[src/rtl/tinyalu_pkg.sv]
// Shared types and constants for the TinyALU execution core.
package tinyalu_pkg;

  typedef enum logic [2:0] {
    NO_OP, ADD_OP, AND_OP, XOR_OP, MUL_OP, RSVD5, RSVD6, RSVD7
  } operation_t;

  typedef enum logic [1:0] {
    S_IDLE, S_EXEC, S_MUL, S_RELEASE
  } state_t;

  localparam int DEFAULT_MUL_LATENCY = 3;

endpackage

[src/rtl/tinyalu_mul_pipe.sv]
// Registered unsigned multiplier: STAGES-deep product pipeline with a parallel valid
// shift chain. Valid bits clear on reset; product registers carry no reset.
module tinyalu_mul_pipe #(
  parameter int DATA_W = 8,
  parameter int STAGES = 3
) (
  input  logic                  i_clk,
  input  logic                  i_rst,
  input  logic                  i_vld,
  input  logic [DATA_W-1:0]     i_a,
  input  logic [DATA_W-1:0]     i_b,
  output logic                  o_vld,
  output logic [2*DATA_W-1:0]   o_prod
);

  localparam int RES_W = 2 * DATA_W;

  logic [RES_W-1:0]  r_prod_p [STAGES];
  logic [STAGES-1:0] r_vld_p;

  always_ff @(posedge i_clk or posedge i_rst) begin
    if (i_rst) begin
      r_vld_p <= '0;
    end else begin
      r_vld_p <= {r_vld_p[STAGES-2:0], i_vld};
    end
  end

  always_ff @(posedge i_clk) begin
    r_prod_p[0] <= RES_W'(i_a) * RES_W'(i_b);
    for (int s = 1; s < STAGES; s++) begin
      r_prod_p[s] <= r_prod_p[s-1];
    end
  end

  assign o_vld  = r_vld_p[STAGES-1];
  assign o_prod = r_prod_p[STAGES-1];

endmodule

[src/rtl/tinyalu_exec.sv]
// TinyALU execution core: start/done handshake, single-cycle add/and/xor, pipelined mul.
// Define ALU_PROTOCOL_CHECK_EN to add the sticky proto_err driver-protocol monitor.
import tinyalu_pkg::*;

module tinyalu_exec #(
  parameter int MUL_LATENCY = DEFAULT_MUL_LATENCY,
  parameter int DATA_W      = 8
) (
  input  logic                  clk,
  input  logic                  reset,
  input  logic                  start,
  input  logic [2:0]            op,
  input  logic [DATA_W-1:0]     A,
  input  logic [DATA_W-1:0]     B,
  output logic                  done,
  output logic [2*DATA_W-1:0]   result,
`ifdef ALU_PROTOCOL_CHECK_EN
  output logic                  proto_err,
`endif
  output logic                  busy
);

  localparam int RES_W = 2 * DATA_W;
  localparam int CNT_W = (MUL_LATENCY > 2) ? 2 : 1;

  state_t              r_state, w_next;
  operation_t          r_op, w_op;
  logic [DATA_W-1:0]   r_a, r_b;
  logic [CNT_W-1:0]    r_cnt;
  logic                w_accept_alu, w_accept_mul, w_mul_vld;
  logic [RES_W-1:0]    w_mul_prod;
`ifdef ALU_PROTOCOL_CHECK_EN
  logic [1:0]          r_rel_cnt;
`endif

  function automatic logic [RES_W-1:0] alu_fn(input operation_t o,
                                               input logic [DATA_W-1:0] a,
                                               input logic [DATA_W-1:0] b);
    case (o)
      ADD_OP:  return RES_W'(a) + RES_W'(b);
      AND_OP:  return RES_W'(a & b);
      XOR_OP:  return RES_W'(a ^ b);
      default: return '0;
    endcase
  endfunction

  assign w_op         = operation_t'(op);
  assign w_accept_alu = (r_state == S_IDLE) && start &&
                        (w_op == ADD_OP || w_op == AND_OP || w_op == XOR_OP);
  assign w_accept_mul = (r_state == S_IDLE) && start && (w_op == MUL_OP);
  assign busy         = (r_state == S_EXEC) || (r_state == S_MUL);

  // Operands enter the pipe on the acceptance edge, the same values latched into r_a/r_b.
  tinyalu_mul_pipe #(
    .DATA_W (DATA_W),
    .STAGES (MUL_LATENCY)
  ) u_mul_pipe (
    .i_clk  (clk),
    .i_rst  (reset),
    .i_vld  (w_accept_mul),
    .i_a    (A),
    .i_b    (B),
    .o_vld  (w_mul_vld),
    .o_prod (w_mul_prod)
  );

  always_ff @(posedge clk or posedge reset) begin
    if (reset) r_state <= S_IDLE;
    else       r_state <= w_next;
  end

  always_comb begin
    w_next = r_state;
    case (r_state)
      S_IDLE: begin
        if (w_accept_alu)      w_next = S_EXEC;
        else if (w_accept_mul) w_next = S_MUL;
      end
      S_EXEC:    w_next = S_RELEASE;
      S_MUL:     if (r_cnt == '0) w_next = S_RELEASE;
      S_RELEASE: if (!start) w_next = S_IDLE;
      default:   w_next = S_IDLE;
    endcase
  end

  always_ff @(posedge clk or posedge reset) begin
    if (reset) begin
      done   <= 1'b0;
      result <= '0;
      r_op   <= NO_OP;
      r_a    <= '0;
      r_b    <= '0;
      r_cnt  <= '0;
`ifdef ALU_PROTOCOL_CHECK_EN
      proto_err <= 1'b0;
      r_rel_cnt <= '0;
`endif
    end else begin
      done <= 1'b0;
      if (w_accept_alu || w_accept_mul) begin
        r_op  <= w_op;
        r_a   <= A;
        r_b   <= B;
        r_cnt <= CNT_W'(MUL_LATENCY - 1);
      end
      case (r_state)
        S_EXEC: begin
          result <= alu_fn(r_op, r_a, r_b);
          done   <= 1'b1;
        end
        S_MUL: begin
          if (r_cnt == '0) begin
            result <= w_mul_prod;
            done   <= w_mul_vld;
          end else begin
            r_cnt <= r_cnt - 1'b1;
          end
        end
        default: ;
      endcase
`ifdef ALU_PROTOCOL_CHECK_EN
      // Command must stay stable and asserted while in flight.
      if ((r_state == S_EXEC || r_state == S_MUL) &&
          (!start || w_op != r_op || A != r_a || B != r_b))
        proto_err <= 1'b1;
      if (r_state == S_RELEASE && start) begin
        if (r_rel_cnt == 2'd2) proto_err <= 1'b1;
        else                   r_rel_cnt <= r_rel_cnt + 2'd1;
      end else begin
        r_rel_cnt <= '0;
      end
`endif
    end
  end

endmodule
[config.mk]
export PLATFORM = ihp-sg13g2
export DESIGN_NAME = tinyalu_exec
export DESIGN_NICKNAME = d
export VERILOG_FILES = /design/src/rtl/tinyalu_pkg.sv /design/src/rtl/tinyalu_mul_pipe.sv /design/src/rtl/tinyalu_exec.sv
export SDC_FILE = /design/constraint.sdc
export NUM_CORES = 1
export LEC_CHECK = 0
export ABC_AREA = 1
export ABC_CLOCK_PERIOD_IN_PS = 3600
export BUFFER_PORTS_ARGS = -buffer_cell sg13g2_buf_2
export CAP_MARGIN = 20
export CORE_ASPECT_RATIO = 0.6
export CORE_MARGIN = 20
export CORE_UTILIZATION = 65
export CTS_CLUSTER_DIAMETER = 60
export CTS_CLUSTER_SIZE = 5
export DETAILED_ROUTE_END_ITERATION = 7
export PLACE_DENSITY_LB_ADDON = 0.08
export SLEW_MARGIN = 0
export SYNTH_ARGS = -nofsm -noshare
export SYNTH_HDL_FRONTEND = slang
export SYNTH_SLANG_ARGS = --single-unit
[constraint.sdc]
create_clock -name clk -period 3.6 [get_ports clk]
set_input_delay 0.18 -clock clk [delete_from_list [all_inputs] [get_ports clk]]
set_output_delay 0.18 -clock clk [all_outputs]
set_load 0.05 [all_outputs]
**Yosys cells after proc, flatten, opt, wreduce, memory -nomap -nowiden**

Memory sizes are Yosys's and may differ from the RTL's.
Cells that the tools add are included.

- Bits in latches: 0
- Bits in registers: 43
- Output and inout bits: 18
- Memories kept: 1
- ROM bits: 0
- Bits in writable memories: 48
- Word-level logic and storage cells: 52
- Input port bits: 22

Memories:

| name | depth | bits a word | read ports | clocked after memory_dff | write ports | RTL line | source |
|---|---|---|---|---|---|---|---|
| u_mul_pipe.r_prod_p | 3 | 16 | 3 | 0 | 3 | tinyalu_mul_pipe.sv:18 | `logic [RES_W-1:0] r_prod_p [STAGES];` |

- Equal/unequal tests: 13
- Add/sub/neg operators: 2
- Bitwise gates (word level): 2
- Mux-type cells: 13
- Order comparisons: 0
- Reductions and logical operators: 12
- Multiply operators: 1
- Divide/modulo/power cells: 0
- Shifts and indexed selects: 0

Operator list:

| cell | count |
|---|---|
| 16-bit one-hot mux with 2 select lines | 1 |
| 9-bit one-hot mux with 3 select lines | 1 |
| 8-bit by 8-bit multiplier with 16-bit output | 1 |
| 16-bit two-way mux | 1 |
| 2-bit two-way mux | 7 |
| 3-bit by 2-bit == test with 1-bit output (second input constant) | 4 |
| 8-bit by 8-bit adder with 9-bit output | 1 |
| 8-bit bitwise AND | 1 |
| 2-bit one-hot mux with 4 select lines | 1 |
| 8-bit bitwise XOR | 1 |
| 3-bit by 1-bit == test with 1-bit output (second input constant) | 2 |
| 2-bit == test (second input constant) | 2 |
| 2-bit zero test | 2 |
| 1-bit logical OR | 4 |
| 3-bit == test (second input constant) | 1 |
| 1-bit logical AND | 3 |
| 3-bit by 2-bit != test with 1-bit output (second input constant) | 1 |
| 3-bit AND reduction | 1 |
| 2-bit by 1-bit == test with 1-bit output (second input constant) | 1 |
| 2-bit by 1-bit != test with 1-bit output (second input constant) | 1 |
| 2-bit != test (second input constant) | 1 |
| 1-bit one-hot mux with 2 select lines | 1 |
| 2-bit AND reduction | 1 |
| 2-bit nonzero test | 1 |
| 2 further kinds | 2 |

**Longest topological paths before layout**

Gate-level depths: netlist of run 1.

- Depth after elaboration: 8
- Gate-level depth with buffers: 30
- Gate-level depth less buffers: 29

**Cells and area by module**

Synthesis of run 1 repeated with hierarchy kept, for this count alone.

- Cells, all modules: 765
- Area total of the unflattened synthesis: 10702.8 um^2

By module, submodules not included:

| module | instances | area each (um^2) | cells each | sequential area each (um^2) |
|---|---|---|---|---|
| tinyalu_mul_pipe | 1 | 6921.7 | 525 | 2498.4 |
| tinyalu_exec | 1 | 3781.0 | 240 | 1959.6 |

**Worst setup path before layout of run 1**

No wires, ideal clock.

- Path kind: in2reg
- Start: input port A[3]
- End: memory u_mul_pipe.r_prod_p[0][14] (netlist name)
- Arrival: 1877 ps
- Setup slack: 1605 ps
- Required time: 3482 ps
- Path buffers: 1
- Cell stages on the path: 22
- Library setup time: 118 ps
- Cell sequence: buf_16 > nand2_2 > xnor2_1 > nor2_2 > nor2_2 > xor2_1 > xnor2_1 > a21oi_1 > inv_1 > nand2_2 > nand2_1 > nand2b_2 > nand2_2 > xnor2_1 > nand4_1 > nand2_2 > nand2_2 > nand2_2 > nand3_1 > nand2_2 > nand3_1 > nand2_2

RTL lines:

| what | RTL line | source |
|---|---|---|
| start, declared | tinyalu_exec.sv:13 | `input logic [DATA_W-1:0] A,` |
| end, declared | tinyalu_mul_pipe.sv:18 |  |

==> results.ini, run 1 <==
[outcome]
status = complete, but fails checks
violations = fanout limit

[die]
io_pins = 40
fp.dieH_um = 140
coreArea_um2 = 15800
die_w_um = 207
tap_cells = 0
start_util = 0.693
die-area_um2 = 29100
row_count = 25

[logic_synthesis]
syn_area_um2 = 10900
ys_warn_count = 2
syn_area_per_cell_um2 = 14.0
ys_seq_area_frac = 0.408
ys_ff_latch = 91
ys_types = 32
synthCells = 783

[drt]
dr_total_vias = 5138
wirelength_um = 18900
vias_per_cell = 5.74
wl_per_cell_um = 21.1
postRouteAntennaNets = 0
drt-initial-drc-count = 297
drtPass1Iterations = 4
drc = 0

[grt]
track_usage = 0.0902
grt_pass1_wl_um = 31200
overflow = 0
grt_start_max_net_pins = 17
antenna_found_initial = 0
grt_pass1_vias = 5085

[clock_tree]
clk_pin_slew_ns = 0.03
ctsResizeCount = 0
h-tree-depth = 4
clock_sinks = 91
post-cts-setup-buffer-count = 0
root_buffer = buf_8
cts_tree = done
insertion_delay_ns = 0.30
holdBufCountCts = 0
cts_made_buffers = 17
clock_path_buffers = 2

[worst_setup_path]
arrival_ns = 2.54
reg2reg_depth = 8
worstSetupPathType = input port to flop
start_kind = input port
regToRegStartpoint = r_state[0]$_DFFE_PP0P_
crit_end = u_mul_pipe.r_prod_p[0][14]$_DFF_P_
r2r-end = r_a[5]$_DFFE_PP0P_
cp_data_required_time_ns = 3.78
ff2ff_setup_slack_ns = 1.67
cp-end-kind = flop
path_max_fanout = 8
critPathLaunch = B[4]

[timing]
period_share = 0.655
min_period_ns = 2.36
hold_violations = 0
fin_setup_tns_ns = 0
setup_viol = 0
rsz0062_at_grt = false
worst_pin_slew_ns = 0.535
max_freq_mhz = 424
drv_fanout = 1
drv_slew = 0
fin_worst_skew_ns = 0.0111
slew_headroom = 0.787

[finish]
syn2layout_area_growth_pct = 11.2
fin_cells = 895
antenna_cells = 0
nets = 914
utilization = 0.770
drive_above_1_share = 0.136

[power]
power_uw = 4350
power_density_nw_per_um2 = 358
leakage_uw = 0.311
vdd.ir_drop.worst_v = 0.00615

[placement]
finalWeightedCongestion = 0.458
io_buffers = 39
hpwl_um = 14700
place_inst = 873

[min_path]
min_path_type = input port to flop

[run]
cap_violations = 0

placed cells by master (no fill, tap or decap), drive strengths merged, types with 4 or more instances in the layout:
cell type	instances
a21oi	46
a22oi	8
and2	8
buf	83
dfrbpq	91
inv	110
mux2	12
nand2	212
nand2b	17
nand3	55
nor2	57
nor2b	20
nor3	4
o21ai	34
tiehi	48
xnor2	41
xor2	38
worst max-delay path, cell delays in order:
cell      delay (ns)
buf_2           0.06
buf_1           0.23
nand2_2         0.15
xnor2_1         0.13
xnor2_1         0.15
inv_1           0.06
nand2_1         0.04
nand2_1         0.08
nand2b_2        0.15
nand2_1         0.05
nand2_1         0.09
nand2_1         0.06
nand2_1         0.05
nand2_1         0.05
nor2_1          0.05
o21ai_1         0.14
nand2_1         0.16
nand2_2         0.07
nand4_1         0.12
nand2_2         0.07
nand2_2         0.06
nand2_2         0.05
nand3_1         0.11
nand2_2         0.07
nand3_1         0.09
nand2_2         0.05
per-stage QoR:
step	setup WS (ns)	hold slack [ns]	instance area (um^2)
after global routing	1.01	0.0319	12200
after floorplan	1.60	0.184	11300
after detailed placement	1.03	0.184	11400
after CTS	1.30	0.0403	12200
final	1.24	0.0452	12200
after global placement	1.13	0.184	11400
layout make-up:
cell class	count	area, um^2
fill	668	3630
timing repair buffer	66	550
inverter	105	577
sequential	91	4460
multi-input combinational	563	5450
clock inverter	5	27.2
clock buffer	17	749
tie	48	348
metal layers:
layer,share of wire,wire length (um),GRT usage
Metal5,0,0,0
Metal3,0.41,7820,0.135
Metal2,0.54,10300,0.236
Metal4,0.043,806,0.00170
cell families after synthesis:
group	after synthesis	share of synthesized area
mux	12	0.0202
other cells	1	0.000664
simple gates	381	0.292
flops	91	0.408
compound gates	91	0.0808
xor+xnor	79	0.105
buf+inv	128	0.0934
power breakdown:
part | internal (uW) | switching (uW)
logic | 487 | 855
registers | 1920 | 115
clock network | 668 | 303
total | 3080 | 1270
sequential cells by signal, summed over array words and instances, names as in the netlist:
register and count:
done 1, r_a 8, r_b 8, r_cnt 2, r_op 3, r_state 2
result 16, u_mul_pipe.r_prod_p 48, u_mul_pipe.r_vld_p 3
Yosys cell counts:
master    count  area share
xnor2_1      41       0.054
nand2_1     169        0.11
inv_2         3      0.0020
nor2b_2       1      0.0012
buf_4         3      0.0040
nor3_1        4      0.0033
and2_1        8      0.0066
buf_8        11       0.024
mux2_2        2      0.0037
inv_1       102       0.051
nand4_1       3      0.0030
nand2b_1     11      0.0091
o21ai_1      34       0.028
nand3_1      55       0.046
buf_1         7      0.0046
xor2_1       38       0.050
nand2_2      43       0.043
or2_1         2      0.0017
buf_16        2      0.0083
nor2_2        5      0.0050
nor4_1        1      0.0010
tiehi         1     0.00066
a21oi_2       6      0.0080
dfrbpq_1     91        0.41
a21o_1        3      0.0035
nor2b_1      19       0.016
nor2_1       52       0.035
a21oi_1      40       0.033
a22oi_1       8      0.0079
mux2_1       10       0.017
nand3b_1      2      0.0023
nand2b_2      6      0.0080
worst min-delay path by stage:
stage / to / startpoint / slack [ns] / cells after the start
2_1_floorplan: u_mul_pipe.r_prod_p[0][16]$_DFF_P_ / u_mul_pipe.r_prod_p[0][0]$_DFF_P_ / 0.18 / 0
3_3_place_gp: u_mul_pipe.r_prod_p[0][47]$_DFF_P_ / u_mul_pipe.r_prod_p[0][31]$_DFF_P_ / 0.18 / 0
3_5_place_dp: u_mul_pipe.r_prod_p[0][35]$_DFF_P_ / u_mul_pipe.r_prod_p[0][19]$_DFF_P_ / 0.18 / 0
4_1_cts: u_mul_pipe.r_prod_p[0][0]$_DFF_P_ / B[0] / 0.04 / 3
5_1_grt: u_mul_pipe.r_prod_p[0][0]$_DFF_P_ / B[0] / 0.03 / 3
6_report: u_mul_pipe.r_prod_p[0][0]$_DFF_P_ / B[0] / 0.05 / 3
No activity file was read; power rests on OpenSTA's default activity.
==> run 2: changes to the inputs <==
--- a/config.mk
+++ b/config.mk
@@ -6,12 +6,12 @@
 export NUM_CORES = 1
 export LEC_CHECK = 0
 export ABC_AREA = 1
-export ABC_CLOCK_PERIOD_IN_PS = 3600
+export ABC_CLOCK_PERIOD_IN_PS = 2270
 export BUFFER_PORTS_ARGS = -buffer_cell sg13g2_buf_2
 export CAP_MARGIN = 20
 export CORE_ASPECT_RATIO = 0.6
 export CORE_MARGIN = 20
-export CORE_UTILIZATION = 65
+export CORE_UTILIZATION = 62
 export CTS_CLUSTER_DIAMETER = 60
 export CTS_CLUSTER_SIZE = 5
 export DETAILED_ROUTE_END_ITERATION = 7
==> constraint.sdc (replaced) <==
create_clock -name clk -period 2.27 [get_ports clk]
set_input_delay 0.1135 -clock clk [delete_from_list [all_inputs] [get_ports clk]]
set_output_delay 0.1135 -clock clk [all_outputs]
set_load 0.05 [all_outputs]
==> results.ini, run 2 (synthesis gave the netlist of run 1 again) <==
[outcome]
status = complete, but fails checks  ; unchanged
violations = fanout limit  ; unchanged

[grt]
metal4_usage = 0.00107  ; was 0.00170
antenna_found_initial = 0  ; unchanged
overflow = 0  ; unchanged
metal2_usage = 0.226  ; was 0.236
grt_pass1_vias = 5128  ; was 5085
grt_start_max_net_pins = 17  ; unchanged
grt.busiest_layer = Metal2  ; unchanged
groute.layer.metal3.usage = 0.141  ; was 0.135
track_usage = 0.0892  ; was 0.0902
grt_pass1_wl_um = 31500  ; was 31200 um

[placement]
io_buffers = 39  ; unchanged
hpwl_um = 15500  ; was 14700 um
finalWeightedCongestion = 0.480  ; was 0.458

[power]
power_density_nw_per_um2 = 560  ; was 358 nW/um^2
power_uw = 6970  ; was 4350 uW
leakage_uw = 0.358  ; was 0.311 uW
swShare = 0.294  ; was 0.293
vdd.ir_drop.worst_v = 0.0103  ; was 0.00615 V
power_frac_comb = 0.315  ; was 0.309
p_clk_frac = 0.221  ; was 0.223
switchingPower_uw = 2050  ; was 1270 uW
internal-power_uw = 4920  ; was 3080 uW
power_frac_seq = 0.464  ; was 0.468

[finish]
layout_commonest_cell = nand2_1  ; unchanged
largest_register_ffs = 48  ; unchanged
nFillCells = 730  ; was 668
regMostFlops = u_mul_pipe.r_prod_p  ; unchanged
syn2layout_area_growth_pct = 13.9  ; was 11.2%
antenna_cells = 0  ; unchanged
layout_common_cells = nand2_1 (166), inv_1 (106), dfrbpq_1 (91)  ; was nand2_1 (169), inv_1 (107), dfrbpq_1 (91)
drive_above_1_share = 0.145  ; was 0.136
top_regs = u_mul_pipe.r_prod_p: 48 flops, result: 16 flops  ; unchanged
nets = 943  ; was 914

[timing]
slew_headroom = 0.788  ; was 0.787
hold_violations = 0  ; unchanged
max_freq_mhz = 468
setup_viol = 0  ; unchanged
drv_fanout = 1  ; unchanged
fin_worst_skew_ns = 0.00790  ; was 0.0111 ns
drv_slew = 0  ; unchanged
min_period_ns = 2.14
fin_setup_tns_ns = 0  ; unchanged
period_share = 0.941
worst_pin_slew_ns = 0.532  ; was 0.535 ns

[clock_tree]
insertion_delay_ns = 0.30  ; about the same
cts_made_buffers = 17  ; unchanged
clock_path_buffers = 2  ; unchanged
root_buffer = buf_8  ; unchanged
h-tree-depth = 4  ; unchanged
clock_sinks = 91  ; unchanged
clk_pin_slew_ns = 0.03  ; about the same
cts_tree = done  ; unchanged

[die]
row_count = 26  ; was 25
die_w_um = 211  ; was 207 um
start_util = 0.651  ; was 0.693
tap_cells = 0  ; unchanged
coreArea_um2 = 16800  ; was 15800 um^2
die-area_um2 = 30200  ; was 29100 um^2
fp.dieH_um = 143  ; was 140 um
io_pins = 40  ; unchanged

[worst_setup_path]
start_kind = input port  ; unchanged
arrival_ns = 2.31  ; was 2.54 ns
worstSetupPathType = input port to flop  ; unchanged
cp_data_required_time_ns = 2.45  ; was 3.78 ns
ff2ff_setup_slack_ns = 0.66  ; was 1.67 ns
cp-end-kind = flop  ; unchanged
path_max_fanout = 7  ; was 8

[drt]
drc = 0  ; unchanged
postRouteAntennaNets = 0  ; unchanged
wirelength_um = 19700  ; was 18900 um
vias_per_cell = 5.57  ; was 5.74
dr_total_vias = 5148  ; was 5138
wl_per_cell_um = 21.3  ; was 21.1 um
drt-initial-drc-count = 278  ; was 297
drtPass1Iterations = 5  ; was 4

[min_path]
min_path_type = input port to flop  ; unchanged

[run]
cap_violations = 0  ; unchanged

==> run 2: cell type report <==
class / instances / area, um^2 / share of cell area
Inverter: 105 / 579 / 0.0465
Sequential cell: 91 / 4460 / 0.358
Clock buffer: 17 / 749 / 0.0602
Timing Repair Buffer: 95 / 833 / 0.0669
Tie cell: 48 / 348 / 0.0280
Multi-Input combinational cell: 563 / 5460 / 0.438
Clock inverter: 5 / 27.2 / 0.00219
==> run 2: final timing paths <==
| path | start | depth (start not counted) | endpoint |
|---|---|---|---|
| setup / recovery | A[2] | 24 | u_mul_pipe.r_prod_p[0][14]$_DFF_P_ |
| hold / removal | op[0] | 3 | r_op[0]$_DFFE_PP0P_ |
| setup reg to reg | r_a[0]$_DFFE_PP0P_ | 15 | result[7]$_DFFE_PP0P_ |
| hold reg to reg | u_mul_pipe.r_prod_p[0][21]$_DFF_P_ | 0 | u_mul_pipe.r_prod_p[0][37]$_DFF_P_ |
| max in group asynchronous | reset | 4 | r_cnt[0]$_DFF_PP0_ |
| min in group asynchronous | reset | 2 | r_op[2]$_DFFE_PP0P_ |
==> run 2: per-stage QoR <==
step	util	area (um^2)	hold slack [ns]	setup WS, ns	instances
after CTS	0.731	12300	0.00270	0.0458	910
after floorplan	-	11300	0.184	0.341	830
final	0.742	12500	0.0201	0.133	924
after detailed placement	0.684	11500	0.184	-0.252	887
after global routing	0.742	12500	0.0144	-0.0124	924
after global placement	0.684	11500	0.184	-0.0563	887
==> run 2: repair_timing <==
action                     in CTS  in global routing
setup endpoints to repair       0                  5
setup buffers                   0                 14
gates resized for setup         0                 14
hold buffers                    1                  0
hold endpoints to repair        1                  0
==> run 2: worst max-delay path, stage by stage <==
cell and delay, ns:
buf_2 0.11, buf_4 0.13, nand2_2 0.07, xnor2_1 0.10
buf_2 0.10, xnor2_1 0.11, nand2_1 0.06, nand3_1 0.14
nand2_1 0.08, nand2_1 0.08, nand3_1 0.09, nand3_1 0.14
nand2_2 0.05, nand2_2 0.05, nand2_1 0.06, xnor2_1 0.15
nand4_1 0.19, nand2_2 0.08, nand2_2 0.05, nand2_2 0.04
nand3_1 0.10, nand2_2 0.07, nand3_1 0.09, nand2_2 0.05
==> run 2: power groups by stage <==
stage	sequential [uW]	combinational, uW	clock (uW)
5_1_grt	3270	2420	1610
2_1_floorplan	3380	1460	0
4_1_cts	3240	2150	1560
3_3_place_gp	3230	2030	0
3_5_place_dp	3250	2120	0
6_report	3230	2200	1540
==> run 2: layer usage <==
layer	share of wire	routed length, um
Metal2	0.53	10400
Metal3	0.44	8570
Metal4	0.033	646
Metal5	0.00081	16
==> run 3: changes to the inputs <==
--- a/config.mk
+++ b/config.mk
@@ -10,7 +10,7 @@
 export BUFFER_PORTS_ARGS = -buffer_cell sg13g2_buf_2
 export CAP_MARGIN = 20
 export CORE_ASPECT_RATIO = 0.6
-export CORE_MARGIN = 20
+export CORE_MARGIN = 24
 export CORE_UTILIZATION = 62
 export CTS_CLUSTER_DIAMETER = 60
 export CTS_CLUSTER_SIZE = 5
==> results.ini, run 3 (synthesis gave the netlist of run 1 again) <==
[power]
p_clk_frac = 0.221  ; about the same
vdd.ir_drop.worst_v = 0.00977  ; was 0.0103 V
leakage_uw = 0.371  ; was 0.358 uW
switchingPower_uw = 2020  ; was 2050 uW
power_frac_comb = 0.310  ; was 0.315
power_density_nw_per_um2 = 566  ; was 560 nW/um^2
internal-power_uw = 4890  ; was 4920 uW
power_frac_seq = 0.469  ; was 0.464
swShare = 0.292  ; was 0.294

[clock_tree]
clk_pin_slew_ns = 0.03  ; about the same
root_buffer = buf_8  ; unchanged
clock_sinks = 91  ; unchanged
cts_made_buffers = 17  ; unchanged
clock_path_buffers = 2  ; unchanged
holdBufCountCts = 0  ; was 1
cts_tree = done  ; unchanged
h-tree-depth = 4  ; unchanged
insertion_delay_ns = 0.29  ; was 0.30 ns

[drt]
postRouteAntennaNets = 0  ; unchanged
wirelength_um = 18700  ; was 19700 um
drt-initial-drc-count = 408  ; was 278
wl_per_cell_um = 20.7  ; was 21.3 um
dr_total_vias = 5091  ; was 5148
vias_per_cell = 5.65  ; was 5.57
drc = 0  ; unchanged
drtPass1Iterations = 5  ; unchanged

[placement]
finalWeightedCongestion = 0.502  ; was 0.480
hpwl_um = 14900  ; was 15500 um
io_buffers = 39  ; unchanged
post-place-ws_ns = -0.138  ; was -0.252 ns

[die]
start_util = 0.649  ; was 0.651
io_pins = 40  ; unchanged
coreArea_um2 = 16800  ; about the same
fp.dieH_um = 151  ; was 143 um
row_count = 26  ; unchanged
tap_cells = 0  ; unchanged
die-area_um2 = 33100  ; was 30200 um^2
die_w_um = 219  ; was 211 um

[timing]
drv_slew = 0  ; unchanged
fin_worst_skew_ns = 0.00943  ; was 0.00790 ns
period_share = 0.898  ; was 0.941
hold_violations = 0  ; unchanged
max_freq_mhz = 490  ; was 468 MHz
hold_ws_ns = 0.0221  ; was 0.0201 ns
fin_setup_tns_ns = 0  ; unchanged
slew_headroom = 0.779  ; was 0.788
setup_ws_ns = 0.231  ; was 0.133 ns
setup_viol = 0  ; unchanged
drv_fanout = 1  ; unchanged
min_period_ns = 2.04  ; was 2.14 ns
worst_pin_slew_ns = 0.554  ; was 0.532 ns

[grt]
grt_pass1_vias = 5001  ; was 5128
metal2_usage = 0.201  ; was 0.226
grt_pass1_wl_um = 30400  ; was 31500 um
track_usage = 0.0781  ; was 0.0892
metal4_usage = 0.00152  ; was 0.00107
overflow = 0  ; unchanged
grt_start_max_net_pins = 17  ; unchanged
grt.busiest_layer = Metal2  ; unchanged
antenna_found_initial = 0  ; unchanged
groute.layer.metal3.usage = 0.120  ; was 0.141

[finish]
layout_common_cells = nand2_1 (168), inv_1 (107), dfrbpq_1 (91)  ; was nand2_1 (166), inv_1 (106), dfrbpq_1 (91)
largest_register_ffs = 48  ; unchanged
layout_commonest_cell = nand2_1  ; unchanged
syn2layout_area_growth_pct = 11.7  ; was 13.9%
top_regs = u_mul_pipe.r_prod_p: 48 flops, result: 16 flops  ; unchanged
drive_above_1_share = 0.140  ; was 0.145
nets = 920  ; was 943
antenna_cells = 0  ; unchanged
regMostFlops = u_mul_pipe.r_prod_p  ; unchanged

[worst_setup_path]
path_max_fanout = 6  ; was 7
arrival_ns = 2.21  ; was 2.31 ns
start_kind = input port  ; unchanged
cp-end-kind = flop  ; unchanged
cp_data_required_time_ns = 2.44  ; was 2.45 ns
worstSetupPathType = input port to flop  ; unchanged

[min_path]
min_path_type = input port to flop  ; unchanged

[outcome]
violations = fanout limit  ; unchanged
status = complete, but fails checks  ; unchanged

[run]
cap_violations = 0  ; unchanged

-- run 3: cell count changes in the layout (fill, tap and decap cells not counted) --
cell           delta
buf_4             -4
buf_2             +2
buf_1            -18
nand2_1           +2
dlygate4sd3_1     -1
buf_8             -2
nor2_2            -1
inv_1             +1
nor2_1            +1
inv_2             -1
nand2_2           -2
-- run 3: stage by stage --
stage | instances | power (uW) | cell area (um^2) | utilization
after CTS | 898 | 6920 | 12200 | 0.723
after floorplan | 830 | 4840 | 11300 | -
after global routing | 901 | 7280 | 12200 | 0.725
after global placement | 876 | 5240 | 11400 | 0.677
after detailed placement | 876 | 5350 | 11400 | 0.677
final | 901 | 6910 | 12200 | 0.725
-- run 3: critical path: stages --
cell and delay [ns]:
buf_2 0.10, buf_1 0.15, nand2_2 0.08, o21ai_1 0.12
xnor2_1 0.11, buf_2 0.12, nand3_1 0.11, nand2_1 0.09
nand2_1 0.08, inv_1 0.05, a21oi_2 0.04, inv_1 0.05
nand3_1 0.11, nand2_2 0.06, nand2_2 0.05, nand2_1 0.06
xnor2_1 0.12, nand4_1 0.15, nand2_2 0.07, nand2_2 0.05
nand2_2 0.04, nand3_1 0.10, nand2_2 0.06, nand3_1 0.09
nand2_2 0.05
-- run 3: final cells by class --
| class | instances | area, um^2 |
|---|---|---|
| timing repair buffer | 72 | 599 |
| clock inverter | 5 | 27.2 |
| inverter | 105 | 577 |
| tie | 48 | 348 |
| fill | 776 | 4630 |
| multi-input combinational | 563 | 5450 |
| sequential | 91 | 4460 |
| clock buffer | 17 | 749 |
-- run 3: per-layer routing --
layer | wire, um | vias up
Metal1 | - | 2696
Metal2 | 9830 | 2238
Metal3 | 8030 | 155
Metal4 | 790 | 2
Metal5 | 18 | -
-- run 3: path summary, 6_finish.rpt --
check / start / end / slack, ns / depth (start not counted)
worst max register to register: r_state[1]$_DFFE_PP0P_ / result[6]$_DFFE_PP0P_ / 0.58 / 9
worst max-delay path: B[3] / u_mul_pipe.r_prod_p[0][14]$_DFF_P_ / 0.23 / 25
max in group asynchronous: reset / r_b[5]$_DFFE_PP0P_ / 1.68 / 4
worst min-delay path: op[0] / r_op[0]$_DFFE_PP0P_ / 0.02 / 3
worst min register to register: u_mul_pipe.r_prod_p[0][0]$_DFF_P_ / u_mul_pipe.r_prod_p[0][16]$_DFF_P_ / 0.19 / 0
min in group asynchronous: reset / r_state[1]$_DFFE_PP0P_ / 0.24 / 3
-- run 3: timing repair --
item                                    4_1_cts  5_1_grt
setup buffers                                 0        3
resized for setup                             0        1
endpoints found under the setup margin        0        2
-- run 3: power by group through the flow --
stage | clock network, uW | logic (uW) | registers [uW]
after floorplan | 0 | 1460 | 3380
after global placement | 0 | 2010 | 3230
after detailed placement | 0 | 2100 | 3250
after CTS | 1550 | 2130 | 3250
after global routing | 1610 | 2370 | 3290
final | 1520 | 2140 | 3240
